$ cat config.mk
export PLATFORM = asap7
export DESIGN_NAME = silife_grid_reader
export DESIGN_NICKNAME = d
export VERILOG_FILES = /design/src/rtl/silife_pkg.sv /design/src/rtl/silife_grid_reader.sv
export SDC_FILE = /design/constraint.sdc
export NUM_CORES = 1
export LEC_CHECK = 0
export BUFFER_PORTS_ARGS = -buffer_cell BUFx2_ASAP7_75t_R
export CAP_MARGIN = 20
export CORE_MARGIN = 0.5
export CORE_UTILIZATION = 57
export CORNER = TC
export DETAILED_ROUTE_END_ITERATION = 10
export PLACE_DENSITY = 0.89
export SLEW_MARGIN = 0
export SYNTH_ARGS = -nofsm -noshare
export SYNTH_HDL_FRONTEND = slang
export SYNTH_SLANG_ARGS = --single-unit
$ cat constraint.sdc
# times in ps, capacitances in fF
create_clock -name clk -period 440 [get_ports clk]
set_input_delay 44 -clock clk [delete_from_list [all_inputs] [get_ports clk]]
set_output_delay 44 -clock clk [all_outputs]
set_load 0.5 [all_outputs]
$ cat src/rtl/silife_pkg.sv
// Shared types, framing helpers and the byte-select mux for the life grid reader.
package silife_pkg;

    localparam int unsigned FRAME_COUNT_W = 16;
    // Largest grid the byte-select mux has to cover (64 x 64 cells).
    localparam int unsigned MAX_CELLS     = 4096;
    localparam int unsigned CELL_IDX_W    = $clog2(MAX_CELLS);

    typedef enum logic [0:0] {
        StIdle,
        StSend
    } state_e;

    // Packed bytes needed to cover one row of the given width.
    function automatic int unsigned bytes_per_row(input int unsigned width);
        return (width + 7) / 8;
    endfunction

    // Byte k of a frame: row k/bpr, columns 8*(k%bpr)+i. Columns past the grid edge read 0.
    function automatic logic [7:0] select_byte(input logic [MAX_CELLS-1:0] snap,
                                               input int unsigned          width,
                                               input int unsigned          bpr,
                                               input logic [15:0]          idx);
        logic [7:0]            b;
        int unsigned           row;
        int unsigned           col0;
        int unsigned           col;
        logic [CELL_IDX_W-1:0] bit_idx;
        b    = '0;
        row  = {16'd0, idx} / bpr;
        col0 = 8 * ({16'd0, idx} % bpr);
        for (int i = 0; i < 8; i++) begin
            col = col0 + i;
            if (col < width) begin
                bit_idx = CELL_IDX_W'(row * width + col);
                b[i]    = snap[bit_idx];
            end
        end
        return b;
    endfunction

endpackage

$ cat src/rtl/silife_grid_reader.sv
// Snapshots the life grid in one cycle and streams it out row by row as packed bytes over a
// valid/ready interface, so the grid can keep evolving while the frame drains.
module silife_grid_reader
    import silife_pkg::*;
#(
    parameter int unsigned WIDTH  = 8,
    parameter int unsigned HEIGHT = 8
) (
    input  logic                     clk,
    input  logic                     reset_n,
    input  logic [WIDTH*HEIGHT-1:0]  cells,
    input  logic                     start,
    output logic                     busy,
    output logic [7:0]               out_data,
    output logic                     out_valid,
    input  logic                     out_ready,
    output logic                     out_last,
    output logic [FRAME_COUNT_W-1:0] frame_count
);

    localparam int unsigned NCELLS = WIDTH * HEIGHT;
    localparam int unsigned BPR    = bytes_per_row(WIDTH);
    localparam int unsigned NBYTES = HEIGHT * BPR;
    localparam int unsigned IDX_W  = $clog2(NBYTES + 1);
    localparam logic [IDX_W-1:0] LastIdx = IDX_W'(NBYTES - 1);

    state_e                   state_q, state_d;
    logic [NCELLS-1:0]        snapshot_q, snapshot_d;
    logic [IDX_W-1:0]         idx_q, idx_d;
    logic [IDX_W-1:0]         idx_next;
    logic [7:0]               data_q, data_d;
    logic                     last_q, last_d;
    logic [FRAME_COUNT_W-1:0] frame_count_q, frame_count_d;

    assign idx_next = idx_q + 1'b1;

    // State and datapath registers; reset aborts any frame in flight.
    always_ff @(posedge clk or negedge reset_n) begin
        if (!reset_n) begin
            state_q       <= StIdle;
            snapshot_q    <= '0;
            idx_q         <= '0;
            data_q        <= '0;
            last_q        <= 1'b0;
            frame_count_q <= '0;
        end else begin
            state_q       <= state_d;
            snapshot_q    <= snapshot_d;
            idx_q         <= idx_d;
            data_q        <= data_d;
            last_q        <= last_d;
            frame_count_q <= frame_count_d;
        end
    end

    // Next state: capture on start, advance one byte per accepted handshake.
    always_comb begin
        state_d       = state_q;
        snapshot_d    = snapshot_q;
        idx_d         = idx_q;
        data_d        = data_q;
        last_d        = last_q;
        frame_count_d = frame_count_q;
        unique case (state_q)
            StIdle: begin
                if (start) begin
                    snapshot_d = cells;
                    idx_d      = '0;
                    data_d     = select_byte(MAX_CELLS'(cells), WIDTH, BPR, 16'd0);
                    last_d     = (NBYTES == 1);
                    state_d    = StSend;
                end
            end
            StSend: begin
                if (out_ready) begin
                    if (idx_q == LastIdx) begin
                        state_d       = StIdle;
                        idx_d         = '0;
                        data_d        = '0;
                        last_d        = 1'b0;
                        frame_count_d = frame_count_q + 1'b1;
                    end else begin
                        idx_d  = idx_next;
                        data_d = select_byte(MAX_CELLS'(snapshot_q), WIDTH, BPR, 16'(idx_next));
                        last_d = (idx_next == LastIdx);
                    end
                end
            end
            default: state_d = StIdle;
        endcase
    end

    // Outputs decode straight from registered state.
    always_comb begin
        busy        = (state_q == StSend);
        out_valid   = (state_q == StSend);
        out_data    = data_q;
        out_last    = last_q;
        frame_count = frame_count_q;
    end

endmodule

* Word level (Yosys, flattened, before mapping)
Index checks and enable logic that the tools add are counted.
** Operators by class
- Mux-type cells :: 32
- Equal/unequal tests :: 4
- Magnitude comparators :: 8
- Bitwise operators :: 1
- $add $sub $neg :: 9
- Reduce and logical (&&, ||, !) cells :: 3
** Operators by type and width (count)
- 8-bit by 13-bit < comparator with 1-bit output (second input constant) :: 7
- 1-bit binary-select mux with 12-bit select :: 7
- 7-bit by 3-bit adder with 8-bit output (second input constant) :: 4
- 8-bit two-way mux :: 3
- 16-bit by 1-bit adder with 16-bit output (second input constant) :: 1
- 7-bit by 2-bit adder with 8-bit output (second input constant) :: 2
- 8-bit one-hot mux with 2 select lines :: 1
- 1-bit two-way mux :: 14
- 7-bit by 13-bit < comparator with 1-bit output (second input constant) :: 1
- 4-bit two-way mux :: 3
- 7-bit by 1-bit adder with 8-bit output (second input constant) :: 1
- 4-bit by 3-bit == test with 1-bit output (second input constant) :: 2
- 4-bit one-hot mux with 2 select lines :: 1
- 4-bit by 1-bit adder with 4-bit output (second input constant) :: 1
- 1-bit binary-select mux with 4-bit select :: 1
- 2-bit != test (second input constant) :: 2
- 1-bit one-hot mux with 2 select lines :: 2
- 2-bit AND reduction :: 2
- 3-bit AND reduction :: 1
- 1-bit inverter :: 1
** Storage, ports and cells
- Word-level logic and storage cells :: 63
- Flip-flop bits (word level) :: 94
- Output and inout bits :: 27

* Logic depth before layout (Yosys ltp)
Gate-level depths: netlist (run 1).
- Depth after elaboration :: 7
- Gate-level depth with buffers :: 7
- Gate-level depth less buffers :: 5

* Worst setup path before layout (run 1)
OpenSTA, ideal clock, no wires.
- Path type :: register to register
- Start point :: register idx_q[0]
- End point :: register frame_count_q[14] (netlist: frame_count[14])
- Setup slack :: 118.6 ps
- Cell stages (with the launch flop) :: 6
- Library setup time :: 24.2 ps
- Clock period less this slack :: 321.4 ps
- Data required time :: 415.8 ps
- Arrival :: 297.2 ps
- Cell sequence :: DFFASRHQNx1 OR4x1 OR5x1 OR5x1 OR5x1 XNOR2x1
** On the way
- Cells in the longest elaborated chain, start to end :: 2
** RTL lines
- start: declaration :: line silife_grid_reader.sv:29 : logic [IDX_W-1:0] idx_q, idx_d;
- start signal: assignment :: line silife_grid_reader.sv:49 : idx_q <= idx_d;
- 4-bit by 3-bit == test with 1-bit output :: line silife_grid_reader.sv:76 : if (idx_q == LastIdx) begin
- 3-bit AND reduction (no source line)
- end signal: assignment :: line silife_grid_reader.sv:52 : frame_count_q <= frame_count_d;
- end: declaration :: line silife_grid_reader.sv:33 : logic [FRAME_COUNT_W-1:0] frame_count_q, frame_count_d;
No other way between the ends.
A chain may end at the register's enable or synchronous reset.

* Worst setup path in the final report (run 1)
- Start point :: register state_q (netlist: busy)
- End point :: register idx_q[1]
** On the way
- Cells in the longest elaborated chain, start to end :: 3
- Elaborated cells on any way between the ends :: 5
- Classes of those cells :: eq/ne: 2; mux: 1; bitwise: 1; reduce/logical: 1
** RTL lines
- start: declaration :: line silife_grid_reader.sv:27 : state_e state_q, state_d;
- start signal: assignment :: line silife_grid_reader.sv:40 : state_q <= StIdle;
- start signal: assignment :: line silife_grid_reader.sv:47 : state_q <= state_d;
- 1-bit inverter (no source line)
- 2-bit != test (no source line)
- 2-bit AND reduction (no source line)
Parallel ways exist; a longest one is shown, timed or not.

==> results of run 1 <==
==> stage by stage <==
step	setup WS, ps	cell area [sq um]	util, %
5_1_grt	88.9	86.7	72.9
3_3_place_gp	112	81.7	68.7
2_1_floorplan	119	73.8	-
3_5_place_dp	105	81.7	68.7
6_report	95.9	86.7	72.9
4_1_cts	101	86.6	72.8
==> routing by layer <==
layer / global-route usage, % / share of wire, %
M2: 29.5 / 35
M3: 22.0 / 49
M4: 3.13 / 13
M5: 3.62 / 3.3
M6: 0 / 0
M7: 0 / 0
==> how the worst max path moves through the flow <==
stage,start,to,slack [ps],depth (start not counted)
floorplan,idx_q[0],frame_count[14],119,5
global placement,idx_q[1],frame_count[12],112,6
detailed placement,idx_q[1],frame_count[12],105,6
CTS,idx_q[1],frame_count[12],101,6
global route,busy,idx_q[1],89,6
finish,busy,idx_q[1],96,6
==> power breakdown <==
part / internal (W) / switching (W) / leakage [nW]
Sequential: 0.000402 / 0.0000789 / 16.7
Combinational: 0.000271 / 0.000233 / 35.2
Clock: 0.0000697 / 0.0000807 / 2.22
==> critical path, cell delays in order (launching register included) <==
cell         delay (ps)
DFFASRHQNx1          63
BUFx3                42
INVx1                41
NAND2x1              75
AND2x2               51
OA21x2               30
AO21x1               16
==> cells in the final DEF, fill, tap and decap left out, types with 12 or more instances in the layout <==
cell	Yosys	layout
BUFx2	29	139
INVx1	53	53
OA211x2	24	24
OR3x1	18	18
NAND2x1	30	30
XNOR2x2	13	13
AO21x1	73	73
TIEHIx1	1	94
AND3x1	29	29
OA21x2	12	12
NOR2x1	42	42
DFFASRHQNx1	94	94
==> cells by family after synthesis <==
kind of cell / after synthesis
simple gates: 149
compound gates: 135
flops: 94
buf+inv: 83
xor+xnor: 14
other cells: 1
==> layout make-up <==
type	instances	area share, %
Tie cell	94	4.74
Sequential cell	94	41.1
Tap cell	80	2.69
Timing Repair Buffer	146	12.7
Clock buffer	14	1.90
Inverter	53	2.67
Multi-Input combinational cell	298	34.0
Clock inverter	2	0.168
==> state kept, by name, indices dropped and copies added, names as in the netlist <==
register,cells
idx_q,4
snapshot_q,64
frame_count,16
out_last,1
busy,1
out_data,8
==> repair_timing <==
| action | in CTS | in global routing |
|---|---|---|
| setup buffers | 0 | 0 |
| endpoints found under the hold margin | 82 | 1 |
| hold buffers | 43 | 1 |
==> metrics, run 1 <==
core area=119 sq um; Fill cells=597; M3 routed WL=668 microns; drt via density=roughly 6.7; Starting DRT DRC Count=~210; WL final=1370 microns; dpl hpwl=992 microns; clk buf depth=2; worst clock skew=4.12 ps; layout cell share with drive strength beyond 1=roughly 32%; # diodes=0; Commonest cells post-synth=DFFASRHQNx1, AO21x1, INVx1; CTS tree=done; CP startpoint kind=register; detailed-routing wirelength on M2=about 480 microns; Worst setup EP type=register; multi-input combinational cell area=approximately 30 sq um; M4 Wirelength=180 microns; port buffer count=94; final hold vios=0; DR vias=around 5200; Post-Syn Area=around 70 sq um; Die X=approximately 12 microns; Reg-to-Reg Start=busy; htree depth=3; Initial Util=about three fifths; first-pass GRT wire length=around 2200 microns; Synth area leader=DFFASRHQNx1; worst reg2reg path depth=6; WHS=2.91 ps; CTS Buf Count=9; crit path kind=reg2reg; Remaining DRCs=0; min Tclk post-route=344 ps; Clock transition at path regs=26 ps; slew of the pin with the lowest slew margin=approximately 170 ps; die height=12.1 microns; NumNets Final=764; grt ovf=0; syn avg cell area=0.146 sq um; status=finished clean; Syn Inst Count=between 400 and 500; most frequent cell after synthesis=DFFASRHQNx1; Pwr Density=13100 nW/um^2; leakage power=around 54 nW; Hold Crit Start=cells[3]; GRT Resource Usage Total=a little under an eighth; Compound-Gate Fraction of Synth Area=20.0%; routability cong.=0.594; placed cell count=721; hold path depth=2; WHS Endpoint=snapshot_q[3]; synth-to-layout area growth=24.4%; # clock sinks=94; Final period util=about four fifths; wire length per cell=1.76 microns; top cell type's share of synthesized area=about half; Seq. cell area=approximately 36 sq um; pin count of the biggest net entering global routing=a little under 80; Total Power=around 0.0011 W; die area=145 sq um; Worst EP arrival=392 ps; post-cts resize count=0; Root Buffer=BUFx4; Setup-failing EPs final=0; Slew HR=46.0%; Critical Path RT=approximately 490 ps; main combinational cell family by area after synthesis=compound AO/OA/AOI/OAI gates; worst r2r dst=idx_q[1]; Yosys cell types=24; synth top area cells=DFFASRHQNx1, AO21x1, NOR2x1; number of max-cap violations=0; RSZ-0062 raised after global routing=false; pins over their slew limit=0; vias in the first global route=4742; fraction of registers with async set/reset=100%; CP Max Fanout=24; Syn. warnings=1; clock latency on the worst-skew pair=64 ps; post-synthesis xor/xnor area fraction=3.24%; # IOs=95; # rows=40; Peak Freq=slightly below 3000 MHz; Simple-Gate Fraction of Synth Area=19.1%; sequential area share after synthesis=51.1%; adder-cell share of the synthesized area=0%; post-route insts no fill=781; Hold WC Path Type=in2reg; R2R setup slack=approximately 96 ps; setup_tns=0 ps; Max VDD drop=0.00769 V; drt first pass iters=4; Post-DRT Antenna Nets=0; Main synth FF type=DFFASRHQNx1; register bit count reported by yosys=94
Note: power is estimated with default switching activity, not from simulation.
==> inputs of run 2 (changes only) <==
--- a/config.mk
+++ b/config.mk
@@ -5,10 +5,11 @@
 export SDC_FILE = /design/constraint.sdc
 export NUM_CORES = 1
 export LEC_CHECK = 0
+export ABC_AREA = 1
 export BUFFER_PORTS_ARGS = -buffer_cell BUFx2_ASAP7_75t_R
 export CAP_MARGIN = 20
 export CORE_MARGIN = 0.5
-export CORE_UTILIZATION = 57
+export CORE_UTILIZATION = 58
 export CORNER = TC
 export DETAILED_ROUTE_END_ITERATION = 10
 export PLACE_DENSITY = 0.89
==> constraint.sdc (replaced) <==
# times in ps, capacitances in fF
create_clock -name clk -period 350 [get_ports clk]
set_input_delay 35 -clock clk [delete_from_list [all_inputs] [get_ports clk]]
set_output_delay 35 -clock clk [all_outputs]
set_load 0.5 [all_outputs]
==> metrics, run 2 <==
# rows=42; Worst EP arrival=372 ps; Initial Util=between 50% and 60%; pins over their slew limit=0; WHS=2.44 ps; Buf/Inv on CP=1; layout cell share with drive strength beyond 1=34.3%; Seq. cell area=35.6 sq um; register bit count reported by yosys=94; worst path cell trace=BUFx3, NAND2x2, NOR2x1, AOI21x1, NAND2x1, NAND3x1, AOI21x1; crit path kind=reg2reg; setup_tns=0 ps; Worst setup EP type=register; fraction of registers with async set/reset=100%; Synth area leader=DFFASRHQNx1; critical path's top delay family=simple AND/OR/NAND/NOR gates; post-route insts no fill=914; placed cell count=781; most common cell after layout, fill and taps aside=BUFx2; clk buf depth=2; Post-CTS Setup Bufs=0; Post-DRT Antenna Nets=0; drt via density=6.52; Commonest cells post-synth=NOR2x1, DFFASRHQNx1, AO21x1; Final period util=89.0%; WL final=~1700 microns; drt first pass iters=4; Main synth FF type=DFFASRHQNx1; # clock sinks=between 90 and 100; port buffer count=94; CP startpoint kind=register; leakage power=around 63 nW; slew of the pin with the lowest slew margin=178 ps; NumNets Final=893; Yosys cell types=31; Slew HR=44.3%; Pwr Density=~18000 nW/um^2; CTS Buf Count=9; worst clock skew=5.40 ps; cell mode on critical path=AOI21x1; Largest register FFs=64; Peak Freq=between 3000 and 4000 MHz; sequential area share after synthesis=between 40% and 50%; grt ovf=0; first-pass GRT wire length=2620 microns; dpl hpwl=1170 microns; Post-Syn Area=78.3 sq um; syn avg cell area=~0.15 sq um; Remaining DRCs=0; RSZ-0062 raised after global routing=false; most frequent cell after synthesis=NOR2x1; die height=between 10 and 15 microns; status=finished clean; synth-to-layout area growth=28.3%; routability cong.=0.579; Clock transition at path regs=slightly below 30 ps; htree depth=3; multi-input combinational cell area=38.1 sq um; die area=159 sq um; Top reg by flops=snapshot_q; Worst path max stage delay=89 ps; Critical Path RT=411 ps; final hold vios=0; vias in the first global route=5311; Setup-failing EPs final=0; Syn Inst Count=528; Hold WC Path Type=in2reg; wire length per cell=1.87 microns; GRT Resource Usage Total=12.9%; Fill cells=580; CP Max Fanout=16; Util after Layout=76.6%; clock latency on the worst-skew pair=68 ps; top cell type's share of synthesized area=45.5%; # IOs=95; min Tclk post-route=between 300 and 400 ps; number of max-cap violations=0; pin count of the biggest net entering global routing=55; Syn. warnings=1; CTS tree=done; core area=131 sq um; critical path's slowest cell=DFFASRHQNx1; # diodes=0; Die X=12.6 microns; synth top area cells=DFFASRHQNx1, NOR2x1, AO21x1; DR vias=5961; Root Buffer=BUFx4; Max VDD drop=0.00665 V; most frequent cells in the layout=BUFx2, NOR2x1, DFFASRHQNx1, TIEHIx1, AO21x1; Starting DRT DRC Count=176
run 2: cell types whose count changed in the layout (fill, tap and decap cells not counted), moves of 18 or more:
cell	previous run	this run
NAND2x1	30	12
NOR2x1	42	132
NAND3x1	0	25
INVx1	53	33
OA211x2	24	1
OAI21x1	9	32
BUFx2	139	210
AND3x1	29	10
run 2: tightest hold or removal path: cells and delay by family:
kind            cells  cell delay [ps]
compound gates      1               21
buf+inv             2               33
run 2: layout make-up:
cell class	count	share of cell area, %
clock inverters	3	0.276
well taps	84	2.44
inverters	40	1.86
repair buffers	221	16.3
multi-input cells	365	37.9
tie cells	94	4.09
clock buffers	13	1.67
flip-flops and latches	94	35.5
run 2: layer usage:
layer	wire (microns)	GRT usage, %	share of wire [%]
M4	189	2.71	11
M3	859	25.1	50
M6	0	0	0
M5	65	3.61	3.8
M7	0	0	0
M2	594	32.0	35
run 2: worst paths after layout:
path | depth (start not counted) | to | startpoint | slack (ps)
min in group asynchronous | 3 | frame_count[0] | reset_n | 9
max in group asynchronous | 4 | snapshot_q[20] | reset_n | 218
hold reg to reg | 1 | frame_count[3] | frame_count[3] | 65
setup reg to reg | 7 | out_data[5] | idx_q[0] | 39
hold / removal | 3 | snapshot_q[22] | cells[22] | 2
setup / recovery | 7 | out_data[5] | idx_q[0] | 39
run 2: cell families after synthesis:
family | share of synthesized area (%)
buffers and inverters | 5.76
XOR/XNOR | 3.30
other | 0.0559
AND/OR/NAND/NOR | 28.7
AO/OA/AOI/OAI | 16.6
flip-flops | 45.5
run 2: what timing repair did:
item	CTS	global route
resized for setup	0	0
hold endpoints to repair	120	45
hold buffers	72	45
run 2: power breakdown:
group | total (W) | internal [W] | switching (W)
registers | 0.000715 | 0.000548 | 0.000167
clock network | 0.000203 | 0.0000939 | 0.000109
logic | 0.000919 | 0.000413 | 0.000507
run 2: metrics by stage:
stage               total power, W  setup slack, ps  area (sq um)
global route               0.00190             30.9           100
detailed placement         0.00160             48.0          89.9
global placement           0.00158             49.7          89.9
finish                     0.00184             38.6           100
CTS                        0.00181             46.3          97.1
floorplan                  0.00147             92.0          82.3
==> inputs of run 3 (changes only) <==
--- a/config.mk
+++ b/config.mk
@@ -12,7 +12,8 @@
 export CORE_UTILIZATION = 58
 export CORNER = TC
 export DETAILED_ROUTE_END_ITERATION = 10
-export PLACE_DENSITY = 0.89
+export PLACE_DENSITY = 0.88
+export SETUP_SLACK_MARGIN = 40.0
 export SLEW_MARGIN = 0
 export SYNTH_ARGS = -nofsm -noshare
 export SYNTH_HDL_FRONTEND = slang
==> metrics, run 3 (synthesis gave the netlist of run 2 again) <==
status=finished clean; grt ovf=0; Initial Util=59.7%; M4 Wirelength=189 microns; routability cong.=~0.57; Hold WC Path Type=in2async; Pwr Density=18100 nW/um^2; share of power burned in registers=slightly below 40%; Seq. cell area=35.6 sq um; layout cell share with drive strength beyond 1=a little over a third; post-place setup slack=between 50 and 60 ps; RSZ-0062 raised after global routing=false; multi-input combinational cell area=38.1 sq um; drt via density=6.58; post-cts resize count=0; # rows=42; CTS tree=done; Worst setup EP type=register; core area=131 sq um; combinational share of power=51.6%; min Tclk post-route=a little over 300 ps; most common cell after layout, fill and taps aside=BUFx2; NumNets Final=898; detailed-routing wirelength on M2=~580 microns; Largest register FFs=64; Max VDD drop=around 0.0065 V; DR vias=slightly above 6000; die height=12.6 microns; final worst slack=45.1 ps; Root Buffer=BUFx4; # clock sinks=94; leakage power=approximately 63 nW; slew of the pin with the lowest slew margin=roughly 190 ps; setup_tns=0 ps; first-pass GRT wire length=2620 microns; # IOs=95; # diodes=0; clock latency on the worst-skew pair=68 ps; synth-to-layout area growth=28.9%; pins over their slew limit=0; Setup-failing EPs final=0; Fill cells=539; clock share of power=9.6%; Slew HR=42.1%; WL final=~1700 microns; P_sw=0.000788 W; GRT Resource Usage Total=12.8%; Critical Path RT=400 ps; Remaining DRCs=0; vias in the first global route=5367; Starting DRT DRC Count=about 130; Final Cell Area=slightly above 100 sq um; CTS Buf Count=9; final hold vios=0; htree depth=3; CP startpoint kind=register; Top reg by flops=snapshot_q; Cell Area, Placed=roughly 90 sq um; crit path kind=reg2reg; P_int=around 0.0010 W; CP Max Fanout=14; port buffer count=94; die area=between 150 and 200 sq um; wire length per cell=1.85 microns; M3 routed WL=881 microns; worst clock skew=5.78 ps; Peak Freq=3280 MHz; Post-DRT Antenna Nets=0; Final period util=87.1%; dpl hpwl=1150 microns; most frequent cells in the layout=BUFx2, NOR2x1, DFFASRHQNx1, TIEHIx1, AO21x1; Clock transition at path regs=29 ps; drt first pass iters=3; Worst EP arrival=355 ps; number of max-cap violations=0; Die X=12.6 microns; pin count of the biggest net entering global routing=65; clk buf depth=2; switch share=43.2%
-- run 3: cell types whose count changed in the layout (fill, tap and decap cells not counted), sizes merged --
cell     delta
BUF         +2
INV         +2
CKINVDC     +1
-- run 3: area by class of cell --
cell class,instances,share of cell area (%)
Multi-Input combinational cell,365,37.8
Sequential cell,94,35.3
Timing Repair Buffer,226,16.8
Tie cell,94,4.08
Tap cell,84,2.43
Inverter,40,1.85
Clock buffer,10,0.983
Clock inverter,6,0.752
-- run 3: through the flow --
| step | cells | total power (W) | hold slack, ps | utilization (%) |
|---|---|---|---|---|
| after floorplan | 621 | 0.00147 | 13.8 | - |
| after global placement | 779 | 0.00158 | 56.6 | 68.6 |
| after detailed placement | 779 | 0.00160 | 56.4 | 68.6 |
| after CTS | 887 | 0.00178 | 0.0258 | 75.0 |
| after global routing | 919 | 0.00188 | -0.152 | 76.9 |
| final | 919 | 0.00182 | 3.42 | 76.9 |
-- run 3: layer usage --
layer | GRT usage, % | up-vias
M3 | 26.4 | 486
M1 | - | 2219
M7 | 0 | -
M5 | 3.38 | 2
M2 | 30.4 | 3263
M4 | 2.78 | 73
M6 | 0 | 0
-- run 3: power groups by stage --
stage | clock, W | combinational, W | sequential [W]
after floorplan | 0 | 0.000793 | 0.000682
after global placement | 0 | 0.000871 | 0.000714
after detailed placement | 0 | 0.000883 | 0.000717
after CTS | 0.000174 | 0.000902 | 0.000708
after global routing | 0.000184 | 0.000979 | 0.000717
final | 0.000175 | 0.000941 | 0.000708
-- run 3: repair_timing --
item | 4_1_cts | 5_1_grt
setup buffers | 0 | 4
setup endpoints to repair | 0 | 2
hold buffers | 92 | 28
endpoints found under the hold margin | 110 | 28
-- run 3: final timing paths --
kind / from / to / slack, ps / depth (start not counted)
min: reset_n / idx_q[3] / 3 / 3
max: busy / out_data[7] / 45 / 5
min reg2reg: frame_count[3] / frame_count[3] / 66 / 1
min in group clk: cells[20] / snapshot_q[20] / 4 / 3
max in group asynchronous: reset_n / snapshot_q[13] / 249 / 4
max reg2reg: busy / out_data[7] / 45 / 5
-- run 3: worst max-delay path: stages, from the launching register on --
cell	delay, ps
DFFASRHQNx1	87
INVx2	34
AND2x2	51
NOR2x1	55
AND2x2	40
AOI21x1	15
